--- config.mk ---
export PLATFORM = ihp-sg13g2
export DESIGN_NAME = counter_min_hour
export DESIGN_NICKNAME = d
export VERILOG_FILES = /design/src/rtl/counter_min_hour.sv
export SDC_FILE = /design/constraint.sdc
export NUM_CORES = 1
export LEC_CHECK = 0
export ABC_AREA = 1
export BUFFER_PORTS_ARGS = -buffer_cell sg13g2_buf_2
export CORE_AREA = 30 30 93 96
export CTS_BUF_LIST = sg13g2_buf_8
export CTS_CLUSTER_DIAMETER = 120
export DETAILED_ROUTE_END_ITERATION = 6
export DIE_AREA = 0 0 123 126
export PLACE_DENSITY = 0.64
export RECOVER_POWER = 25
export SETUP_SLACK_MARGIN = 0.15
export SLEW_MARGIN = 10
export SYNTH_ARGS = -nofsm -noshare
export SYNTH_HDL_FRONTEND = slang
export SYNTH_SLANG_ARGS = --single-unit
--- constraint.sdc ---
create_clock -name clock -period 0.8 [get_ports clock]
set_input_delay 0.08 -clock clock [delete_from_list [all_inputs] [get_ports clock]]
set_output_delay 0.08 -clock clock [all_outputs]
set_load 0.05 [all_outputs]
--- src/rtl/counter_min_hour.sv ---
// Minutes/hours stage of the clock chain; 12-hour AM/PM build selected by CLOCK_12H_EN.
// Latency: counts update on the edge after carry_sec/load; carry_min/carry_day are same-cycle combinational.
// Backpressure: none; enable_min=0 drops carry_sec pulses, and a held load freezes its field.
module counter_min_hour (
  input  logic       clock,
  input  logic       reset_min_n,
  input  logic       carry_sec,
  input  logic       enable_min,
  input  logic       load_min,
  input  logic [5:0] data_min,
  input  logic       load_hour,
  input  logic [4:0] data_hour,
  output logic [5:0] count_min,
  output logic [4:0] count_hour,
  output logic       pm,
  output logic       carry_min,
  output logic       carry_day
);

  logic       inc;
  logic       hour_last;
  logic [5:0] min_load_val;
  logic [4:0] hour_in;

  assign inc          = carry_sec & enable_min;
  assign min_load_val = (data_min > 6'd59) ? 6'd0 : data_min;
  assign hour_in      = (data_hour > 5'd23) ? 5'd0 : data_hour;

  // A minute load on the wrap cycle swallows the carry, so hours hold.
  assign carry_min = inc & ~load_min & (count_min == 6'd59);
  assign carry_day = carry_min & ~load_hour & hour_last;

  always_ff @(posedge clock or negedge reset_min_n) begin
    if (!reset_min_n) begin
      count_min <= 6'd0;
    end else if (load_min) begin
      count_min <= min_load_val;
    end else if (inc) begin
      count_min <= (count_min == 6'd59) ? 6'd0 : count_min + 6'd1;
    end
  end

`ifdef CLOCK_12H_EN
  logic       pm_q;
  logic [4:0] hour_load_val;
  logic       pm_load_val;

  // 24-hour load value to 12-hour display: 0 -> 12 AM, 12 -> 12 PM, 13..23 -> 1..11 PM.
  always_comb begin
    hour_load_val = hour_in;
    pm_load_val   = 1'b0;
    if (hour_in == 5'd0) begin
      hour_load_val = 5'd12;
    end else if (hour_in >= 5'd12) begin
      pm_load_val = 1'b1;
      if (hour_in != 5'd12) hour_load_val = hour_in - 5'd12;
    end
  end

  assign hour_last = pm_q & (count_hour == 5'd11);
  assign pm        = pm_q;

  always_ff @(posedge clock or negedge reset_min_n) begin
    if (!reset_min_n) begin
      count_hour <= 5'd12;
      pm_q       <= 1'b0;
    end else if (load_hour) begin
      count_hour <= hour_load_val;
      pm_q       <= pm_load_val;
    end else if (carry_min) begin
      if (count_hour == 5'd12) begin
        count_hour <= 5'd1;
      end else begin
        count_hour <= count_hour + 5'd1;
        if (count_hour == 5'd11) pm_q <= ~pm_q;
      end
    end
  end
`else
  assign hour_last = (count_hour == 5'd23);
  assign pm        = 1'b0;

  always_ff @(posedge clock or negedge reset_min_n) begin
    if (!reset_min_n) begin
      count_hour <= 5'd0;
    end else if (load_hour) begin
      count_hour <= hour_in;
    end else if (carry_min) begin
      count_hour <= (count_hour == 5'd23) ? 5'd0 : count_hour + 5'd1;
    end
  end
`endif

endmodule

==> impl_metrics.csv, run 1 <==
group,metric,value,unit
job,timing.max_cap.violations,0,
clock_network,insertion_delay,0.12,ns
worst_setup_path,crit_path_start,"count_hour[0]",
die,die_h,126,um
grt,grt.overflow.total,0,
worst_setup_path,criticalPathCategory,"flop to output pin",
power_and_ir_drop,pwr_density_cell,927,nW/um^2
yosys,ys_types,19,
finish,n_antenna_cell,0,
grt,grt_pass1_wl,5510,um
min_path,hp-class,"input port to flop",
detailed_routing,drcViolationCount,0,
outcome,status,"finished, violations left",
grt,antenna_found_initial,0,
yosys,syn-cell-area,1350,sq um
placement,hpwl,3070,um
min_path,hold_start,"data_min[0]",
finish,drive_above_1_share,41.7,%
clock_network,cts_buffers,3,
timing,max-slew-margin-rel,94.2,%
finish,area_growth,48.0,%
die,rows,17,
yosys,syn_inst,111,
detailed_routing,viasPerCell,5.34,
finish,fin_area,2000,sq um
finish,nets,181,
die,die_w,123,um
die,die_area,15500,sq um
outcome,failed_checks,"negative setup slack",
yosys,synth-seq-area-share,39.9,%
clock_network,cts_buffer_depth,2,
timing,drv_fanout,0,
worst_setup_path,crit_arrival,0.81,ns
worst_setup_path,startpoint_type,"flop",
clock_network,cts_hold_buffers,0,
detailed_routing,wirelength,3590,um
clock_network,cts.clk_slew.worst_paths,0.03,ns
power_and_ir_drop,leakage,0.138,uW
timing,slew_violations,0,
die,nWellTaps,0,
detailed_routing,ant_nets,0,
grt,grt_start_max_net_pins,9,
worst_setup_path,critPathRequiredTime,0.72,ns
worst_setup_path,cp_slowest_stage_delay,0.21,ns
detailed_routing,firstDrtPassIters,4,
timing,rsz0062_at_grt,"true",
timing,worstMarginPinSlew,0.145,ns
placement,gp_congestion,0.495,
timing,setup_viol,10,
timing,setup_tns,-0.476,ns
grt,grt_pass1_vias,849,
yosys,ys_seq_elements,11,
clock_network,cts.sinks,11,
die,core_area,4010,sq um
timing,finalCritPeriodShare,112,%
worst_setup_path,reg2reg_from,"count_min[0]",
worst_setup_path,crit_family,"simple AND/OR/NAND/NOR gates",
die,ios,31,
yosys,yosys_warnings,1,
finish,n_fill_cell,249,
yosys,syn_avg_cell_area,12.2,sq um
timing,finalHoldViolCount,0,
clock_network,root_buffer,"buf_8",
grt,track_usage,3.20,%
detailed_routing,vias,870,
worst_setup_path,cp_slowest_cell,"dfrbpq_2",
timing,period_needed,0.892,ns
die,initial_core_util,33.7,%
worst_setup_path,path_buf_inv,1,
worst_setup_path,worstPathCellList,"nand2_2 -> nor2b_2 -> nand3_1 -> nor3_2 -> buf_8",
yosys,syn_nets,128,
clock_network,cts_tree,"built",
detailed_routing,drt_iter0_drc,31,
power_and_ir_drop,vdd_drop_max,5670,uV
placement,portBuffers,29,
placement,dpl_cell_area,1740,sq um
detailed_routing,wl_per_cell,22.0,um
timing,timing.hold.ws,0.138,ns
timing,fin_worst_skew,0.000790,ns
clock_network,cts_max_level,1,
worst_setup_path,cp_max_fo,5,
timing,fmax,1120,MHz
timing,setup_slack,-0.0923,ns
worst_setup_path,end_kind,"output pin",
-- what timing repair did --
| action | in CTS | in global routing |
|---|---|---|
| setup endpoints to repair | 14 | 19 |
| pin swaps | 1 | 3 |
| resized for setup | 16 | 12 |
| hold endpoints to repair | 0 | 0 |
| cloned | 0 | 0 |
| setup buffers | 6 | 0 |
-- report_power, final --
| part | internal, uW | total [uW] | switching, uW |
|---|---|---|---|
| Clock | 280 | 409 | 129 |
| Sequential | 852 | 892 | 39.3 |
| Combinational | 225 | 550 | 326 |
-- placed cells by master, fill, tap and decap left out, types with 4 or more instances in the layout --
master / netlist / routed
o21ai_1: 6 / 6
buf_1: 1 / 15
dfrbpq_2: 0 / 9
a21oi_1: 10 / 10
nand2_1: 31 / 25
inv_2: 2 / 4
nand2_2: 4 / 10
buf_8: 0 / 9
nand3_1: 10 / 10
nor2_2: 2 / 4
nor2_1: 8 / 6
buf_2: 0 / 26
inv_1: 12 / 11
-- per-layer routing --
layer	track usage (%)	vias to the layer above	routed length, um
Metal1	-	472	-
Metal4	0	0	61
Metal3	4.37	15	1260
Metal2	9.02	383	2260
Metal5	0	-	0
-- worst paths after layout --
kind,endpoint,slack [ns],depth (start not counted)
max in group asynchronous,count_hour[2],0.38,2
max,carry_day,-0.09,5
min in group asynchronous,count_hour[0],0.23,1
min reg2reg,count_hour[3],0.30,2
min,count_min[0],0.14,3
max reg2reg,count_min[4],-0.08,7
-- cell usage after synthesis --
cell type	number	area, sq um
nand2_1	31	225
inv_1	12	65.3
dfrbpq_1	11	539
a21oi_1	10	90.7
nand3_1	10	90.7
nor2_1	8	58.1
o21ai_1	6	54.4
nand2_2	4	43.5
a22oi_1	3	32.5
nor2b_1	3	27.2
inv_2	2	14.5
nand2b_1	2	18.1
nor2_2	2	21.8
nor3_1	2	18.1
buf_1	1	7.26
nand4_1	1	10.9
or2_2	1	10.9
tielo	1	7.26
xnor2_1	1	14.5
-- worst min-delay path, delay by kind of cell --
family,cells,cell delay [ns]
compound gates,1,0.05
buf+inv,1,0.06
simple gates,1,0.04
-- area by class of cell --
class / instances / area (sq um) / area share (%)
Multi-Input combinational cell: 84 / 760 / 38.1
Sequential cell: 11 / 555 / 27.8
Timing Repair Buffer: 49 / 515 / 25.8
Inverter: 14 / 83.5 / 4.18
Clock buffer: 3 / 70.8 / 3.54
Tie cell: 1 / 7.26 / 0.363
Clock inverter: 1 / 5.44 / 0.272
-- metrics by stage --
stage	total power [uW]	setup WS, ns	std cells	utilization, %
2_1_floorplan	1190	-0.0974	111	-
3_3_place_gp	1360	0.000159	153	43.4
3_5_place_dp	1370	-0.0239	153	43.4
4_1_cts	1840	-0.0965	163	48.7
5_1_grt	1930	-0.167	163	49.8
6_report	1850	-0.0923	163	49.8
-- cell families (layout without fill, tap and decap cells) --
group,count (synthesis),after routing,synth area share (%)
and+or+nand+nor,64,64,38.8
xor gates and xnor gates,1,1,1.08
DFF,11,11,39.9
AOI/OAI and AO/OA,19,19,13.2
other,1,1,0.538
buffers and inverters,15,67,6.45
-- registers in the layout (all words and copies together), names as in the netlist --
name	count
count_hour	5
count_min	6
Power figures use the tool's default switching activity.
==> run 2, diff against run 1 <==
--- a/config.mk
+++ b/config.mk
@@ -5,14 +5,13 @@
 export SDC_FILE = /design/constraint.sdc
 export NUM_CORES = 1
 export LEC_CHECK = 0
-export ABC_AREA = 1
 export BUFFER_PORTS_ARGS = -buffer_cell sg13g2_buf_2
 export CORE_AREA = 30 30 93 96
 export CTS_BUF_LIST = sg13g2_buf_8
 export CTS_CLUSTER_DIAMETER = 120
 export DETAILED_ROUTE_END_ITERATION = 6
 export DIE_AREA = 0 0 123 126
-export PLACE_DENSITY = 0.64
+export PLACE_DENSITY = 0.62
 export RECOVER_POWER = 25
 export SETUP_SLACK_MARGIN = 0.15
 export SLEW_MARGIN = 10
==> impl_metrics.csv, run 2 <==
group,metric,value,unit
outcome,status,"finished, violations left",
outcome,failed_checks,"negative setup slack",
grt,grt_pass1_vias,809,
detailed_routing,route.metal3.wl,1070,um
worst_setup_path,worstPathCellList,"nand3b_1 -> buf_1 -> buf_2 -> nor3_2 -> or3_1 -> and3_1",
finish,nets,159,
detailed_routing,wl_per_cell,24.5,um
worst_setup_path,r2r_setup_slack,-0.22,ns
clock_network,root_buffer,"buf_8",
finish,n_antenna_cell,0,
timing,setup_slack,-0.225,ns
die,die_h,126,um
clock_network,cts_buffers,3,
timing,fin_worst_skew,0.000665,ns
die,initial_core_util,32.4,%
die,die_area,15500,sq um
detailed_routing,wirelength,3450,um
yosys,ys_types,25,
yosys,synth_common_cells,"o21ai_1, dfrbpq_1, a21oi_1, nand3_1, nand2_1",
timing,worstMarginPinSlew,0.219,ns
timing,setup_viol,12,
detailed_routing,metal2_length,2350,um
finish,regMostFlops,"count_min",
worst_setup_path,end_kind,"flop",
clock_network,cts.clk_slew.worst_paths,0.02,ns
yosys,ys_seq_elements,11,
grt,track_usage,3.05,%
worst_setup_path,cp_slowest_stage_delay,0.18,ns
worst_setup_path,crit_family,"simple AND/OR/NAND/NOR gates",
die,ios,31,
yosys,syn-cell-area,1300,sq um
finish,fin_area,1960,sq um
timing,drv_fanout,0,
finish,drive_above_1_share,36.9,%
finish,largest_reg_flops,6,
finish,mostFrequentLayoutCells,"buf_2, buf_1, o21ai_1, buf_8",
grt,grt_start_max_net_pins,9,
yosys,syn_avg_cell_area,14.9,sq um
placement,portBuffers,29,
yosys,synth_most_common_cell,"o21ai_1",
job,timing.max_cap.violations,0,
worst_setup_path,criticalPathCategory,"flop to flop",
grt,grt_pass1_wl,5230,um
yosys,syn_nets,104,
clock_network,cts.sinks,11,
yosys,synth-seq-area-share,41.5,%
placement,gp_congestion,0.471,
finish,final_common_cell,"buf_2",
timing,fmax,976,MHz
detailed_routing,firstDrtPassIters,4,
timing,finalCritPeriodShare,128,%
yosys,synth_top_cell_by_area,"dfrbpq_1",
die,rows,17,
worst_setup_path,cp_slowest_cell,"dfrbpq_2",
finish,fin_util,49.0,%
clock_network,cts_hold_buffers,0,
power_and_ir_drop,pwr_density_cell,845,nW/um^2
timing,max-slew-margin-rel,91.3,%
detailed_routing,drt_iter0_drc,49,
clock_network,cts_max_level,1,
detailed_routing,vias,785,
clock_network,cts_tree,"built",
clock_network,cts_buffer_depth,2,
timing,finalHoldViolCount,0,
yosys,syn_inst,87,
detailed_routing,top_layer,"Metal4",
yosys,ys.flop_type,"dfrbpq_1",
grt,antenna_found_initial,0,
timing,slew_violations,0,
worst_setup_path,critPathRequiredTime,0.80,ns
power_and_ir_drop,vdd_drop_max,5610,uV
die,die_w,123,um
worst_setup_path,cp_max_fo,3,
placement,dpl_cell_area,1680,sq um
finish,biggestRegsByFlops,"count_min x6, count_hour x5",
worst_setup_path,startpoint_type,"flop",
timing,rsz0062_at_grt,"true",
worst_setup_path,crit_arrival,1.03,ns
grt,grt.overflow.total,0,
finish,area_growth,51.3,%
detailed_routing,ant_nets,0,
power_and_ir_drop,p_total,1660,uW
yosys,yosys_warnings,1,
power_and_ir_drop,leakage,0.144,uW
worst_setup_path,path_buf_inv,2,
die,nWellTaps,0,
detailed_routing,viasPerCell,5.57,
min_path,hp-class,"input port to flop",
placement,hpwl,2870,um
yosys,synth_top_area_share,41.5,%
detailed_routing,wl_metal4,22,um
detailed_routing,drcViolationCount,0,
timing,period_needed,1.02,ns
clock_network,insertion_delay,0.12,ns
yosys,synth_area_leaders,"dfrbpq_1, o21ai_1, mux2_1",
die,core_area,4010,sq um
[run 2: cell types whose count changed after synthesis, sizes merged, moves of 3 or more]
| cell | before | now |
|---|---|---|
| buf | 1 | 4 |
| nand3 | 10 | 7 |
| o21ai | 6 | 12 |
| a21oi | 10 | 7 |
| and2 | 0 | 3 |
| nand2 | 35 | 6 |
| nor2 | 10 | 4 |
| inv | 14 | 5 |
| nor4 | 0 | 3 |
| mux2 | 0 | 5 |
[run 2: worst paths after layout]
check                              from       endpoint  cells past startpoint
min in group asynchronous   reset_min_n   count_min[3]                      1
min reg2reg                count_min[1]   count_min[1]                      3
max                        count_min[2]  count_hour[2]                      6
max reg2reg                count_min[2]  count_hour[2]                      6
max in group asynchronous   reset_min_n  count_hour[4]                      2
min                         data_min[4]   count_min[4]                      3
[run 2: cell families after synthesis]
kind of cell / after synthesis / share of synthesized area, %
xor gates and xnor gates: 2 / 2.24
other: 1 / 0.559
DFF: 11 / 41.5
muxes: 5 / 6.99
and+or+nand+nor: 39 / 28.8
buffers and inverters: 9 / 5.73
AOI/OAI and AO/OA: 20 / 14.1
[run 2: worst register-to-register path, delay by kind of cell (launching register included)]
kind	cells	stage delay [ns]
buffers and inverters	2	0.19
and+or+nand+nor	4	0.55
DFF	1	0.18
[run 2: cell type report]
cell class | count | area, sq um
flip-flops and latches | 11 | 552
clock inverters | 1 | 5.44
repair buffers | 54 | 595
inverters | 5 | 27.2
tie cells | 1 | 7.26
fillers | 232 | 2050
multi-input cells | 66 | 706
clock buffers | 3 | 70.8
[run 2: metal layers]
metal,vias up,GRT usage (%)
Metal4,0,0
Metal1,423,-
Metal2,351,9.38
Metal3,11,3.58
Metal5,-,0
[run 2: power breakdown]
group | internal (uW) | total [uW] | switching, uW
logic | 186 | 423 | 238
clock network | 279 | 400 | 121
registers | 815 | 834 | 18.9
[run 2: stage by stage]
step           setup TNS [ns]  setup slack (ns)  hold WS [ns]  cells
2_1_floorplan           -2.16            -0.407         0.176     87
3_3_place_gp            -1.27            -0.179         0.258    132
3_5_place_dp            -1.46            -0.209         0.259    132
4_1_cts                 -2.06            -0.263         0.125    140
5_1_grt                 -2.76            -0.294         0.133    141
6_report                -1.98            -0.225         0.130    141
[run 2: repair_timing]
item,in CTS,in global routing
setup buffers,4,1
pin swaps,7,7
endpoints found under the setup margin,17,19
resized for setup,19,7
